This design was run with modified .lib files in place of the original ASAP7 PDK's. Gate delays, capacitances and power were changed (see the excerpt below), so these are not the results of the original ASAP7. The PDK's .lef, .gds and wire RC files are unchanged.

## src/rtl/e_mdu_issue_ctrl.sv

```systemverilog
// E-stage issue and interlock control for the multiply/divide unit: start pulse, op gating,
// D-stage stall, shadow busy counter cross-checked against the MDU, and a stall-cycle counter.
module e_mdu_issue_ctrl #(
  parameter int MULT_CYC = 5,
  parameter int DIV_CYC  = 10
) (
  input  logic        clk,
  input  logic        reset,
  input  logic        d_mdu_en,
  input  logic        e_valid,
  input  logic        e_mdu_en,
  input  logic [3:0]  e_mdu_op,
  input  logic        e_flush,
  input  logic        mdu_busy,
  output logic        mdu_start,
  output logic [3:0]  mdu_op,
  output logic        stall_d,
  output logic        shadow_busy,
  output logic        err,
  output logic [31:0] stall_cycles
);

  localparam int CW = $clog2(DIV_CYC + 1);

  localparam logic [3:0] OP_MULTU = 4'd1;
  localparam logic [3:0] OP_DIVU  = 4'd3;
  localparam logic [3:0] OP_NONE  = 4'hF;

  logic          live;
  logic [CW-1:0] cnt_q, cnt_d;
  logic          err_q, err_d;
  logic [31:0]   stall_cycles_q, stall_cycles_d;

  // Bubbles and flushed slots must present NONE so no stray mthi/mtlo reaches HI/LO.
  assign live        = e_valid & e_mdu_en & ~e_flush;
  assign mdu_op      = live ? e_mdu_op : OP_NONE;
  assign mdu_start   = live & (e_mdu_op <= OP_DIVU);
  assign shadow_busy = (cnt_q != '0);

  // The start cycle is covered explicitly: the MDU has not registered busy yet.
  assign stall_d = d_mdu_en & (mdu_start | shadow_busy | mdu_busy);

  assign err          = err_q;
  assign stall_cycles = stall_cycles_q;

  // NOTE: combinational blocks use blocking assignments and give every output a default
  // first, so no path leaves a value held and no latch is inferred.
  always_comb begin
    cnt_d = cnt_q;
    if (mdu_start && (e_mdu_op <= OP_MULTU)) begin
      cnt_d = CW'(MULT_CYC);
    end else if (mdu_start) begin
      cnt_d = CW'(DIV_CYC);
    end else if (shadow_busy) begin
      cnt_d = cnt_q - CW'(1);
    end

    // Sticky: MDU disagrees with the shadow, or a start slipped past the interlock.
    err_d = err_q | (mdu_busy != shadow_busy) | (mdu_start & shadow_busy);

    stall_cycles_d = stall_cycles_q + 32'(stall_d);
  end

  // NOTE: sequential state uses non-blocking assignments; reset is synchronous and shared
  // with the MDU, so clearing cnt here abandons any in-flight result.
  always_ff @(posedge clk) begin
    if (reset) begin
      cnt_q          <= '0;
      err_q          <= 1'b0;
      stall_cycles_q <= '0;
    end else begin
      cnt_q          <= cnt_d;
      err_q          <= err_d;
      stall_cycles_q <= stall_cycles_d;
    end
  end

endmodule

```

## config.mk

```make
export PLATFORM = asap7
export DESIGN_NAME = e_mdu_issue_ctrl
export DESIGN_NICKNAME = d
export VERILOG_FILES = /design/src/rtl/e_mdu_issue_ctrl.sv
export SDC_FILE = /design/constraint.sdc
export NUM_CORES = 1
export LEC_CHECK = 0
export BC_NLDM_LIB_FILES = /design/modified/asap7sc7p5t_AO_RVT_FF_nldm_211120.lib /design/modified/asap7sc7p5t_INVBUF_RVT_FF_nldm_220122.lib /design/modified/asap7sc7p5t_OA_RVT_FF_nldm_211120.lib /design/modified/asap7sc7p5t_SIMPLE_RVT_FF_nldm_211120.lib /design/modified/asap7sc7p5t_SEQ_RVT_FF_nldm_220123.lib
export BUFFER_PORTS_ARGS = -buffer_cell BUFx2_ASAP7_75t_R
export CORE_UTILIZATION = 52
export CORNER = BC
export DETAILED_ROUTE_END_ITERATION = 12
export PLACE_DENSITY = 0.77
export SLEW_MARGIN = 20
export SYNTH_ARGS = -nofsm -noshare
export SYNTH_HDL_FRONTEND = slang
export SYNTH_SLANG_ARGS = --single-unit
```

## constraint.sdc

```tcl
# times in ps, capacitances in fF
create_clock -name clk -period 220 [get_ports clk]
set_input_delay 33 -clock clk [delete_from_list [all_inputs] [get_ports clk]]
set_output_delay 33 -clock clk [all_outputs]
set_load 2 [all_outputs]
```

## asap7_excerpts/config.mk

```make
# Some lines of asap7/config.mk
# The design's config.mk overrides what is set with ?=.
export DONT_USE_CELLS          = *x1p*_ASAP7* *xp*_ASAP7*
export DONT_USE_CELLS          += SDF* ICG*
export MIN_ROUTING_LAYER       ?= M2
export MIN_CLK_ROUTING_LAYER   ?= M4
export MAX_ROUTING_LAYER       ?= M7
```

## asap7_excerpts/tech.lef

```lef
# Some lines of asap7/lef/asap7_tech_1x_201209.lef
LAYER M2
  TYPE ROUTING ;
  DIRECTION HORIZONTAL ;
  WIDTH 0.018 ;
  PITCH 0.045 0.036 ;
END M2
LAYER M3
  TYPE ROUTING ;
  DIRECTION VERTICAL ;
  PITCH 0.036 ;
  WIDTH 0.018 ;
END M3
LAYER M4
  TYPE ROUTING ;
  DIRECTION HORIZONTAL ;
  PITCH 0.048 ;
  WIDTH 0.024 ;
END M4
LAYER M5
  TYPE ROUTING ;
  DIRECTION VERTICAL ;
  PITCH 0.048 ;
  WIDTH 0.024 ;
END M5
LAYER M6
  TYPE ROUTING ;
  DIRECTION HORIZONTAL ;
  PITCH 0.064 ;
  WIDTH 0.032 ;
END M6
LAYER M7
  TYPE ROUTING ;
  DIRECTION VERTICAL ;
  PITCH 0.064 ;
  WIDTH 0.032 ;
  TYPE ROUTING ;
  DIRECTION VERTICAL ;
END M7
# Some lines of asap7/lef/asap7sc7p5t_28_R_1x_220121a.lef
SITE asap7sc7p5t
  CLASS CORE ;
  SIZE 0.054 BY 0.270 ;
END asap7sc7p5t
```

## asap7_excerpts/setRC.tcl

```tcl
# Some lines of asap7/setRC.tcl
# kohm/um and fF/um, for estimates until the routed wires are extracted.
set_layer_rc -layer M2 -resistance 4.62311E-02 -capacitance 1.84542E-01
set_layer_rc -layer M3 -resistance 3.63251E-02 -capacitance 1.53955E-01
set_layer_rc -layer M4 -resistance 2.03083E-02 -capacitance 1.89434E-01
set_layer_rc -layer M5 -resistance 1.93005E-02 -capacitance 1.71593E-01
set_layer_rc -layer M6 -resistance 1.18619E-02 -capacitance 1.76146E-01
set_layer_rc -layer M7 -resistance 1.25311E-02 -capacitance 1.47030E-01
set_wire_rc -signal -resistance 3.23151E-02 -capacitance 1.73323E-01
set_wire_rc -clock -resistance 5.13971E-02 -capacitance 1.44549E-01
```

## asap7_excerpts/modified/cells.lib

```liberty
/* modified .lib (not the original values) */
/* Excerpt of the modified library that the flow read. It holds, for a selection of cell families,
   the type with the most instances after synthesis. It also covers part of the worst setup path
   after layout. Some of that path's arcs have their delay table, with only the index points near
   the path's slews and loads. The other tables are samples, cut to their first index points. All
   files have the units and conditions of the first. Other cells, attributes and tables are omitted.
   */
/* /design/modified/asap7sc7p5t_AO_RVT_FF_nldm_211120.lib (modified) */
library (asap7sc7p5t_AO_RVT_FF_nldm_211120) {
  delay_model : table_lookup;
  capacitive_load_unit (1,ff);
  leakage_power_unit : "1pW";
  time_unit : "1ps";
  voltage_unit : "1V";
  nom_voltage : 0.77;
  lu_table_template (delay_template_7x7_x1) {
    variable_1 : input_net_transition;
    variable_2 : total_output_net_capacitance;
  }
  cell (AO21x1_ASAP7_75t_R) {
    area : 0.08748;
    leakage_power () {
      value : 64.7919;
    }
    pin (Y) {
      direction : output;
      function : "(A1 * A2) + (B)";
      max_capacitance : 46.08;
      timing () {
        related_pin : "A1";
        timing_sense : positive_unate;
        timing_type : combinational;
        cell_rise (delay_template_7x7_x1) {
          index_1 ("5, 10");
          index_2 ("0.72, 1.44, 2.88");
          values ( \
            "14.0283, 16.6162, 21.2515", \
            "15.0271, 17.6193, 22.2485" \
          );
        }
      }
    }
    pin (A1) {
      direction : input;
      capacitance : 0.74401;
      rise_capacitance : 0.74401;
      fall_capacitance : 0.733916;
    }
    pin (A2) {
      direction : input;
      capacitance : 0.761008;
      rise_capacitance : 0.761008;
      fall_capacitance : 0.760801;
    }
    pin (B) {
      direction : input;
      capacitance : 0.761356;
      rise_capacitance : 0.752182;
      fall_capacitance : 0.761356;
    }
  }
}
/* /design/modified/asap7sc7p5t_INVBUF_RVT_FF_nldm_220122.lib (modified) */
library (asap7sc7p5t_INVBUF_RVT_FF_nldm_211120) {
  lu_table_template (delay_template_7x7_x1) {
    variable_1 : input_net_transition;
    variable_2 : total_output_net_capacitance;
  }
  power_lut_template (power_template_7x7_x1) {
    variable_1 : input_transition_time;
    variable_2 : total_output_net_capacitance;
  }
  cell (BUFx2_ASAP7_75t_R) {
    area : 0.0729;
    leakage_power () {
      value : 69.5829;
    }
    pin (Y) {
      direction : output;
      function : "A";
      max_capacitance : 92.16;
      timing () {
        related_pin : "A";
        timing_sense : positive_unate;
        timing_type : combinational;
        cell_fall (delay_template_7x7_x1) {
          index_1 ("5, 10, 20");
          index_2 ("1.44, 2.88, 5.76");
          values ( \
            "18.0834, 21.0674, 26.2184", \
            "20.2946, 23.2809, 28.3923", \
            "24.5141, 27.5122, 32.6272" \
          );
        }
      }
    }
    pin (A) {
      direction : input;
      capacitance : 0.559731;
      rise_capacitance : 0.559731;
      fall_capacitance : 0.559405;
    }
  }
  cell (INVx1_ASAP7_75t_R) {
    area : 0.04374;
    leakage_power () {
      value : 18.2651;
    }
    pin (Y) {
      direction : output;
      function : "!A";
      max_capacitance : 46.08;
      timing () {
        related_pin : "A";
        timing_sense : negative_unate;
        timing_type : combinational;
        cell_rise (delay_template_7x7_x1) {
          index_1 ("5, 10");
          index_2 ("0.72, 1.44, 2.88");
          values ( \
            "5.14806, 7.10554, 10.9386", \
            "6.61307, 8.77241, 12.5882" \
          );
        }
      }
      internal_power () {
        related_pin : "A";
        rise_power (power_template_7x7_x1) {
          index_1 ("5, 10, 20");
          index_2 ("0.72, 1.44, 2.88");
          values ( \
            "0.138941, 0.143097, 0.146506", \
            "0.133777, 0.136278, 0.138809", \
            "0.135581, 0.136558, 0.137373" \
          );
        }
      }
    }
    pin (A) {
      direction : input;
      capacitance : 0.929854;
      rise_capacitance : 0.929802;
      fall_capacitance : 0.929854;
    }
  }
}
/* /design/modified/asap7sc7p5t_OA_RVT_FF_nldm_211120.lib (modified) */
library (asap7sc7p5t_OA_RVT_FF_nldm_211120) {
  lu_table_template (delay_template_7x7_x1) {
    variable_1 : input_net_transition;
    variable_2 : total_output_net_capacitance;
  }
  cell (OA21x2_ASAP7_75t_R) {
    area : 0.10206;
    leakage_power () {
      value : 111.289;
    }
    pin (Y) {
      direction : output;
      function : "(A1 * B) + (A2 * B)";
      max_capacitance : 92.16;
      timing () {
        related_pin : "A2";
        timing_sense : positive_unate;
        timing_type : combinational;
        cell_fall (delay_template_7x7_x1) {
          index_1 ("10, 20");
          index_2 ("1.44, 2.88, 5.76");
          values ( \
            "14.2646, 16.1631, 19.3766", \
            "16.6045, 18.5122, 21.7184" \
          );
        }
      }
    }
    pin (A1) {
      direction : input;
      capacitance : 0.927536;
      rise_capacitance : 0.91518;
      fall_capacitance : 0.927536;
    }
    pin (A2) {
      direction : input;
      capacitance : 0.972735;
      rise_capacitance : 0.972735;
      fall_capacitance : 0.972632;
    }
    pin (B) {
      direction : input;
      capacitance : 0.954481;
      rise_capacitance : 0.954481;
      fall_capacitance : 0.943878;
    }
  }
}
/* /design/modified/asap7sc7p5t_SIMPLE_RVT_FF_nldm_211120.lib (modified) */
library (asap7sc7p5t_SIMPLE_RVT_FF_nldm_250407) {
  lu_table_template (delay_template_7x7) {
    variable_1 : input_net_transition;
    variable_2 : total_output_net_capacitance;
  }
  power_lut_template (power_template_7x7) {
    variable_1 : input_transition_time;
    variable_2 : total_output_net_capacitance;
  }
  cell (AND3x1_ASAP7_75t_R) {
    area : 0.08748;
    cell_leakage_power : 30.9515;
    leakage_power () {
      value : 30.9515;
    }
    pin (Y) {
      direction : output;
      function : "(A * B * C)";
      max_capacitance : 46.08;
    }
    pin (A) {
      direction : input;
      capacitance : 0.718654;
      rise_capacitance : 0.717664;
      fall_capacitance : 0.718654;
    }
    pin (B) {
      direction : input;
      capacitance : 0.673692;
      rise_capacitance : 0.673692;
      fall_capacitance : 0.661404;
    }
    pin (C) {
      direction : input;
      capacitance : 0.709959;
      rise_capacitance : 0.709959;
      fall_capacitance : 0.696826;
    }
  }
  cell (AND4x2_ASAP7_75t_R) {
    area : 0.11664;
    pin (Y) {
      direction : output;
      function : "(A * B * C * D)";
      max_capacitance : 92.16;
      timing () {
        related_pin : "D";
        timing_sense : positive_unate;
        timing_type : combinational;
        cell_rise (delay_template_7x7) {
          index_1 ("10, 20");
          index_2 ("5.76, 11.52");
          values ( \
            "28.766, 36.0388", \
            "29.6099, 36.8834" \
          );
        }
      }
    }
    pin (A) {
      direction : input;
      capacitance : 0.722533;
      rise_capacitance : 0.721345;
      fall_capacitance : 0.722533;
    }
    pin (B) {
      direction : input;
      capacitance : 0.675006;
      rise_capacitance : 0.675006;
      fall_capacitance : 0.662988;
    }
    pin (C) {
      direction : input;
      capacitance : 0.672504;
      rise_capacitance : 0.672504;
      fall_capacitance : 0.660096;
    }
    pin (D) {
      direction : input;
      capacitance : 0.692008;
      rise_capacitance : 0.692008;
      fall_capacitance : 0.678558;
    }
  }
  cell (NAND2x2_ASAP7_75t_R) {
    area : 0.1458;
    cell_leakage_power : 153.349;
    leakage_power () {
      value : 153.349;
    }
    pin (Y) {
      direction : output;
      function : "(!A) + (!B)";
      max_capacitance : 92.16;
      timing () {
        related_pin : "A";
        timing_sense : negative_unate;
        timing_type : combinational;
        cell_fall (delay_template_7x7) {
          index_1 ("20, 40, 80");
          index_2 ("1.44, 2.88, 5.76");
          values ( \
            "10.5015, 13.206, 17.9595", \
            "12.2942, 15.7413, 21.4524", \
            "13.66, 18.3224, 25.8875" \
          );
        }
      }
    }
    pin (A) {
      direction : input;
      capacitance : 2.74981;
      rise_capacitance : 2.74981;
      fall_capacitance : 2.66741;
    }
    pin (B) {
      direction : input;
      capacitance : 2.91051;
      rise_capacitance : 2.90551;
      fall_capacitance : 2.91051;
    }
  }
  cell (NOR2x1_ASAP7_75t_R) {
    area : 0.08748;
    cell_leakage_power : 38.992;
    leakage_power () {
      value : 38.992;
    }
    pin (Y) {
      direction : output;
      function : "(!A * !B)";
      max_capacitance : 46.08;
      timing () {
        related_pin : "A";
        timing_sense : negative_unate;
        timing_type : combinational;
        cell_rise (delay_template_7x7) {
          index_1 ("5, 10, 20");
          index_2 ("0.72, 1.44, 2.88");
          values ( \
            "8.03138, 10.2675, 14.6409", \
            "9.47399, 11.7814, 16.1768", \
            "11.3325, 14.0836, 18.9676" \
          );
        }
      }
    }
    pin (A) {
      direction : input;
      capacitance : 1.13302;
      rise_capacitance : 1.09486;
      fall_capacitance : 1.13302;
    }
    pin (B) {
      direction : input;
      capacitance : 1.14836;
      rise_capacitance : 1.14836;
      fall_capacitance : 1.14632;
    }
  }
  cell (OR2x2_ASAP7_75t_R) {
    area : 0.08748;
    cell_leakage_power : 114.275;
    leakage_power () {
      value : 114.275;
    }
    pin (Y) {
      direction : output;
      function : "(A) + (B)";
      max_capacitance : 92.16;
      timing () {
        related_pin : "A";
        timing_sense : positive_unate;
        timing_type : combinational;
        cell_rise (delay_template_7x7) {
          index_1 ("5, 10");
          index_2 ("1.44, 2.88");
          values ( \
            "12.1411, 14.1431", \
            "13.4677, 15.4646" \
          );
        }
      }
      internal_power () {
        related_pin : "B";
        rise_power (power_template_7x7) {
          index_1 ("5, 10");
          index_2 ("1.44, 2.88");
          values ( \
            "0.320669, 0.336412", \
            "0.31145, 0.326392" \
          );
        }
      }
    }
    pin (A) {
      direction : input;
      capacitance : 0.574119;
      rise_capacitance : 0.561511;
      fall_capacitance : 0.574119;
    }
    pin (B) {
      direction : input;
      capacitance : 0.572042;
      rise_capacitance : 0.572042;
      fall_capacitance : 0.571471;
    }
  }
  cell (XNOR2x2_ASAP7_75t_R) {
    area : 0.16038;
    cell_leakage_power : 137.385;
    leakage_power () {
      value : 137.385;
    }
    pin (Y) {
      direction : output;
      function : "(A * B) + (!A * !B)";
      max_capacitance : 92.16;
      timing () {
        related_pin : "A";
        timing_sense : non_unate;
        timing_type : combinational;
        cell_rise (delay_template_7x7) {
          index_1 ("5, 10, 20");
          index_2 ("1.44, 2.88, 5.76");
          values ( \
            "17.8324, 19.7823, 23.2832", \
            "18.826, 20.7806, 24.278", \
            "20.5651, 22.5172, 26.0236" \
          );
        }
      }
    }
    pin (A) {
      direction : input;
      capacitance : 1.26622;
      rise_capacitance : 1.25872;
      fall_capacitance : 1.26622;
    }
    pin (B) {
      direction : input;
      capacitance : 1.18678;
      rise_capacitance : 1.18678;
      fall_capacitance : 1.07431;
    }
  }
}
/* /design/modified/asap7sc7p5t_SEQ_RVT_FF_nldm_220123.lib (modified) */
library (asap7sc7p5t_SEQ_RVT_FF_nldm_220123) {
  lu_table_template (delay_template_7x7) {
    variable_1 : input_net_transition;
    variable_2 : total_output_net_capacitance;
  }
  power_lut_template (passive_power_template_7x1) {
    variable_1 : input_transition_time;
  }
  cell (DFFHQNx1_ASAP7_75t_R) {
    area : 0.2916;
    leakage_power () {
      value : 90.4188;
    }
    pin (QN) {
      direction : output;
      function : "IQN";
      max_capacitance : 46.08;
      timing () {
        related_pin : "CLK";
        timing_sense : non_unate;
        timing_type : rising_edge;
        cell_rise (delay_template_7x7) {
          index_1 ("40, 80");
          index_2 ("0.72, 1.44, 2.88, 5.76");
          values ( \
            "31.6141, 34.152, 38.2893, 45.2183", \
            "35.2803, 37.8181, 41.9562, 48.8862" \
          );
        }
      }
    }
    pin (CLK) {
      direction : input;
      capacitance : 0.715154;
      rise_capacitance : 0.708905;
      fall_capacitance : 0.715154;
      internal_power () {
        when : "(!D * !QN)";
        fall_power (passive_power_template_7x1) {
          index_1 ("5, 10");
          values ( \
            "0.766435, 0.760248" \
          );
        }
      }
    }
    pin (D) {
      direction : input;
      capacitance : 0.851249;
      rise_capacitance : 0.851249;
      fall_capacitance : 0.848381;
    }
    ff (IQN,IQNN) {
      clocked_on : "CLK";
      next_state : "!D";
    }
  }
}
```

# results with the modified .lib
# Word-level counts from Yosys, hierarchy flattened
# Cells that the tools add are included.
[word_totals]
regBits = 37
input_bits = 11
[op_classes]
addsub = 2
order_cmp = 2
eq_ne = 1
n_mux = 4
bitwise_logic = 10
reduce_logical = 5
[op_table]
columns = ["cell", "n"]
rows = [
  ["$add 32x1->32", 1],
  ["$mux 4", 3],
  ["$and 1x1->1", 5],
  ["$le 4x1->1 const B", 1],
  ["$le 4x2->1 const B", 1],
  ["$or 1x1->1", 4],
  ["$reduce_bool 4->1", 1],
  ["$sub 4x1->4 const B", 1],
  ["$mux 3", 1],
  ["$reduce_bool 3->1", 1],
  ["$reduce_bool 2->1", 1],
  ["$reduce_or 2->1", 1],
  ["$logic_and 1x1->1", 1],
  ["$ne 1x1->1", 1],
  ["$not 1->1", 1],
]

# Depth between registers and ports, before layout
[depth]
ltp_word = 7
ltp_mapped = 8
ltp_nobuf = 6

# Least setup slack after synthesis
# Ideal clock, no wire load.
[synth_path]
kind = "flip-flop to flip-flop"
from = "register stall_cycles_q[5] (netlist: stall_cycles[5])"
to = "register stall_cycles_q[21] (netlist: stall_cycles[21])"
setup_time_ps = 10.9
t_arrival_ps = 187.9
required_time_ps = 209.1
setup_slack_ps = 21.2
path_stages_with_launch = 8
n_path_buf = 2
cell_sequence = "DFFHQNx1 -> BUFx6f -> OR2x2 -> BUFx6f -> OR5x1 -> AO211x2 -> OR4x2 -> NAND2x2"
[synth_via]
elab_chain_cells = 1
[synth_rtl]
columns = ["element", "line_no", "text"]
rows = [
  ["from (decl)", "32", "logic [31:0] stall_cycles_q, stall_cycles_d;"],
  ["from (signal assigned)", "74", "stall_cycles_q <= stall_cycles_d;"],
  ["$add 32x1->32", "61", "stall_cycles_d = stall_cycles_q + 32'(stall_d);"],
]
# Every way passes these cells.
# A chain may end at the register's enable or synchronous reset.

# Final worst setup path
[layout_path]
from = "register cnt_q[1]"
to = "output stall_d"
[layout_via]
elab_chain_cells = 4
[layout_rtl]
columns = ["element", "line_no", "text"]
rows = [
  ["from (decl)", "30", "logic [CW-1:0] cnt_q, cnt_d;"],
  ["from (signal assigned)", "72", "cnt_q <= cnt_d;"],
  ["$reduce_bool 4->1", "38", "assign shadow_busy = (cnt_q != '0);"],
  ["$or 1x1->1 (2 in series)", "41", "assign stall_d = d_mdu_en & (mdu_start | shadow_busy | mdu_busy);"],
  ["$and 1x1->1", "41", ""],
  ["to (decl)", "17", "output logic stall_d,"],
]
# Every way passes these cells.

# Use of the excerpt's cells after synthesis
[synth_cell_usage]
columns = ["lib_cell", "n", "area_um2"]
rows = [
  ["INVx1", 47, 2.056],
  ["DFFHQNx1", 37, 10.789],
  ["OR2x2", 22, 1.925],
  ["NOR2x1", 18, 1.575],
  ["AND3x1", 14, 1.225],
  ["OA21x2", 11, 1.123],
  ["AO21x1", 10, 0.875],
  ["XNOR2x2", 9, 1.443],
  ["BUFx2", 7, 0.510],
  ["NAND2x2", 2, 0.292],
  ["types not in the excerpt (24)", 106, 12.626],
  ["total", 283, 34.438],
]

# Cell delays on the worst setup path of the routed design
# Extracted parasitics: loads include the wires, and delays are computed at the effective capacitance, not at the whole load.
[layout_launch]
kind = "flip-flop to output port"
launch_clk_at_ps = 58.7
[layout_path_arcs]
columns = ["lib_cell", "arc", "edge_in_out", "input_wire_delay_ps", "input_transition_ps", "fanout", "load_fF", "arc_delay_ps", "t_out_ps"]
rows = [
  ["DFFHQNx1", "CLK -> QN", "rise -> rise", 0.0, 45.7, 2, 1.91, 36.0, 94.7],
  ["AND4x2", "D -> Y", "rise -> rise", 0.1, 15.5, 6, 7.57, 31.1, 125.9],
  ["NAND2x2", "A -> Y", "rise -> fall", 0.9, 25.8, 2, 2.12, 12.3, 139.1],
  ["OA21x2", "A2 -> Y", "fall -> fall", 0.2, 18.3, 3, 2.85, 17.9, 157.2],
  ["BUFx2", "A -> Y", "fall -> fall", 0.4, 9.7, 1, 2.22, 21.7, 179.3],
]
[layout_path_end]
t_arrival_ps = 179.5
required_time_ps = 187.0
setup_slack_ps = 7.5

# results with the modified .lib
==> metrics.cfg <==
[sta]
final_hold_viol_count = 0
min_period_over_period_pct = 96.6
finalWorstPathRequiredPeriod_ps = 213
setup_repair_after_global_routing_missed_its_margin = no
timing_max_transition_violations_final = 0
fmax_mhz = 4710
tightest_slew_ps = 63.9
report.final.setup_viol = 0
slew-limit-headroom_pct = 80.0
finalSetupTns_ps = 0
clock-skew-final_ps = 6.67
finalHoldWorstSlack_ps = 3.40

[finish]
nNetsFinal = 354
syn_to_final_growth_pct = 18.2
n_antenna_cell = 0
drive_gt1_share_pct = 43.9
commonest_non_fill_non_tap_cells_in_the_layout = BUFx2_ASAP7_75t_R, INVx1_ASAP7_75t_R, DFFHQNx1_ASAP7_75t_R
most_frequent_standard_cell_in_the_layout_excluding_fill_and_tap_cells = BUFx2_ASAP7_75t_R
final_core_utilization_pct = 64.2

[synth]
synth-async-reset-ratio_pct = 0
postSynthNetCount = 294
post_synth_instance_area_um2 = 34.4
yosys.area.top_type_share_pct = 31.3
synth.top_cells.by_area = DFFHQNx1_ASAP7_75t_R, INVx1_ASAP7_75t_R, OR2x2_ASAP7_75t_R
synth_flop_cell = DFFHQNx1_ASAP7_75t_R
synth.ff_latch_count = 37
syn_avg_cell_area_um2 = 0.122
synthCells = 283
synth_top_area_cell = DFFHQNx1_ASAP7_75t_R
yosys_warnings = 1
yosysSeqAreaShare_pct = 31.3
synth.lib_cells_used.distinct = 34

[setup_path]
r2r_setup_slack_ps = 26
worst_path_dominant_cell_family = simple AND/OR/NAND/NOR gates
critical_path.max_fanout = 6
sort_of_element_at_the_end_of_the_critical_path = output pin
worst_path_cell_chain = AND4x2, NAND2x2, OA21x2, BUFx2
critical_path_arrival_ps = 180
cp_data_required_time_ps = 187
worstPathBufferInverterCount = 1
critical_path_class = register to output pin
cp_slowest_stage_delay_ps = 36
start_kind = register
worst_path_max_delay_cell = DFFHQNx1_ASAP7_75t_R

[grt]
grt_max_degree = 16
track_usage_pct = 8.58
grt_first_pass_wirelength_um = 1120
grt_pass1_vias = 2569
grt_overflow = 0

[floorplanning]
floorplan.initialDensity_pct = 54.3
boundaryPins = 51
fp-row-count = 29
die_width_um = 10.1
floorplan.die.height_um = 10.1
fp.coreArea_um2 = 63.4
design.die.area_um2 = 103

[pwr]
p_clk_share_pct = 25.3
leakagePower_nw = 20.7
swShare_pct = 35.5
power_density_nw_per_um2 = 15700
seq_power_share_pct = 47.3
power_report.internal_total_mw = 0.411
share_comb_of_total_power_pct = 27.3
switchingPower_mw = 0.227
irDropWorstVdd_v = 0.00479

[clock_tree]
cts_h_tree_lvls = 2
worst_setup_hold_path_clk_slew_ps = 46
tritoncts.num_buffers = 5
clock_sinks = 37
cts_tree = done
root_buffer = BUFx2_ASAP7_75t_R
cts-root-to-sink-buffers = 2
insertion_delay_ps = 59

[routing]
initial_drc_count = 24
dr_wl_m4_um = 62
routed_via_density = 6.62
drt-m2-wl_um = 251
totalWireLength_um = 690
route.antenna.remaining_nets = 0
drt_pre_antenna_iters = 3
m3_wirelength_um = 344
route.detailed.drc = 0
route.detailed.wl_per_inst_um = 1.72
number_of_vias_in_the_routed_layout = 2663

[worst_hold_path]
worst_min_path_class = input pin to register

[placement]
place_hpwl_um = 555
gp_congestion = 0.580
io_buffer_count = 50

[outcome]
result_of_the_run = complete, no violations

[run]
drv_cap = 0

tightest hold or removal path, delay by kind of cell:
kind	cells	cell delay, ps
simple gates	1	14
compound gates	1	10
buf+inv	1	16
final timing paths:
check	from	endpoint	depth (start not counted)
worst max-delay path	cnt_q[1]$_SDFFE_PP0P_	stall_d	4
worst max register to register	stall_cycles[5]$_SDFF_PP0_	stall_cycles[21]$_SDFF_PP0_	5
worst min register to register	stall_cycles[4]$_SDFF_PP0_	stall_cycles[4]$_SDFF_PP0_	2
worst min-delay path	e_mdu_op[2]	cnt_q[0]$_SDFFE_PP0P_	3
cells by family after synthesis:
logic type / Yosys count / share of synthesized area, %
and+or+nand+nor: 125 / 35.4
buffers and inverters: 63 / 10.4
AOI/OAI and AO/OA: 49 / 18.7
DFF: 37 / 31.3
xor gates and xnor gates: 9 / 4.19
cells in the mapped netlist, drive strengths merged, types with 9 or more instances:
cell type / n
XNOR2: 9
OA21: 11
OR4: 19
BUF: 15
AND3: 14
INV: 48
DFFHQN: 37
OR2: 23
AO21: 10
OR3: 12
NOR2: 18
OR5: 10
AND2: 13
layout make-up:
| cell class | instances | area [um^2] |
|---|---|---|
| clock buffer | 6 | 0.598 |
| clock inverter | 2 | 0.160 |
| fill | 376 | 22.7 |
| inverter | 48 | 2.11 |
| multi-input combinational | 183 | 20.1 |
| sequential | 37 | 10.8 |
| tap | 58 | 1.69 |
| timing repair buffer | 68 | 5.21 |
layer usage:
| metal | up-vias | part of all wire (%) | track usage (%) |
|---|---|---|---|
| M6 | 0 | 0 | 0 |
| M7 | - | 0 | 0 |
| M4 | 38 | 9.0 | 3.12 |
| M5 | 0 | 4.6 | 3.04 |
| M3 | 154 | 50 | 17.8 |
| M2 | 1382 | 36 | 17.6 |
| M1 | 1089 | - | - |
per-stage QoR:
step / worst slack [ps] / cell area [um^2] / instances / power, mW
2_1_floorplan: 21.2 / 34.4 / 283 / 0.443
3_3_place_gp: 8.79 / 39.5 / 390 / 0.468
6_report: 7.49 / 40.7 / 402 / 0.637
5_1_grt: 1.04 / 40.7 / 402 / 0.657
3_5_place_dp: 6.77 / 39.5 / 390 / 0.470
4_1_cts: 5.88 / 40.5 / 400 / 0.637
state kept, by name, summed over array words and instances, names as in the netlist:
| signal | count |
|---|---|
| cnt_q | 4 |
| err | 1 |
| stall_cycles | 32 |
power by group through the flow:
stage	Sequential (mW)	Combinational, mW	Clock (mW)
6_report	0.302	0.174	0.162
5_1_grt	0.303	0.183	0.171
4_1_cts	0.302	0.171	0.163
3_5_place_dp	0.315	0.155	0
3_3_place_gp	0.314	0.154	0
2_1_floorplan	0.316	0.127	0
repair_timing:
action                                  CTS  global route
hold buffers                              0             1
endpoints found under the hold margin     0             1
setup buffers                             2             1
gates resized for setup                   2             0
cloned                                    0             0
endpoints found under the setup margin    1             1
pin swaps                                 1             0
(Power assumes the default switching activity.)
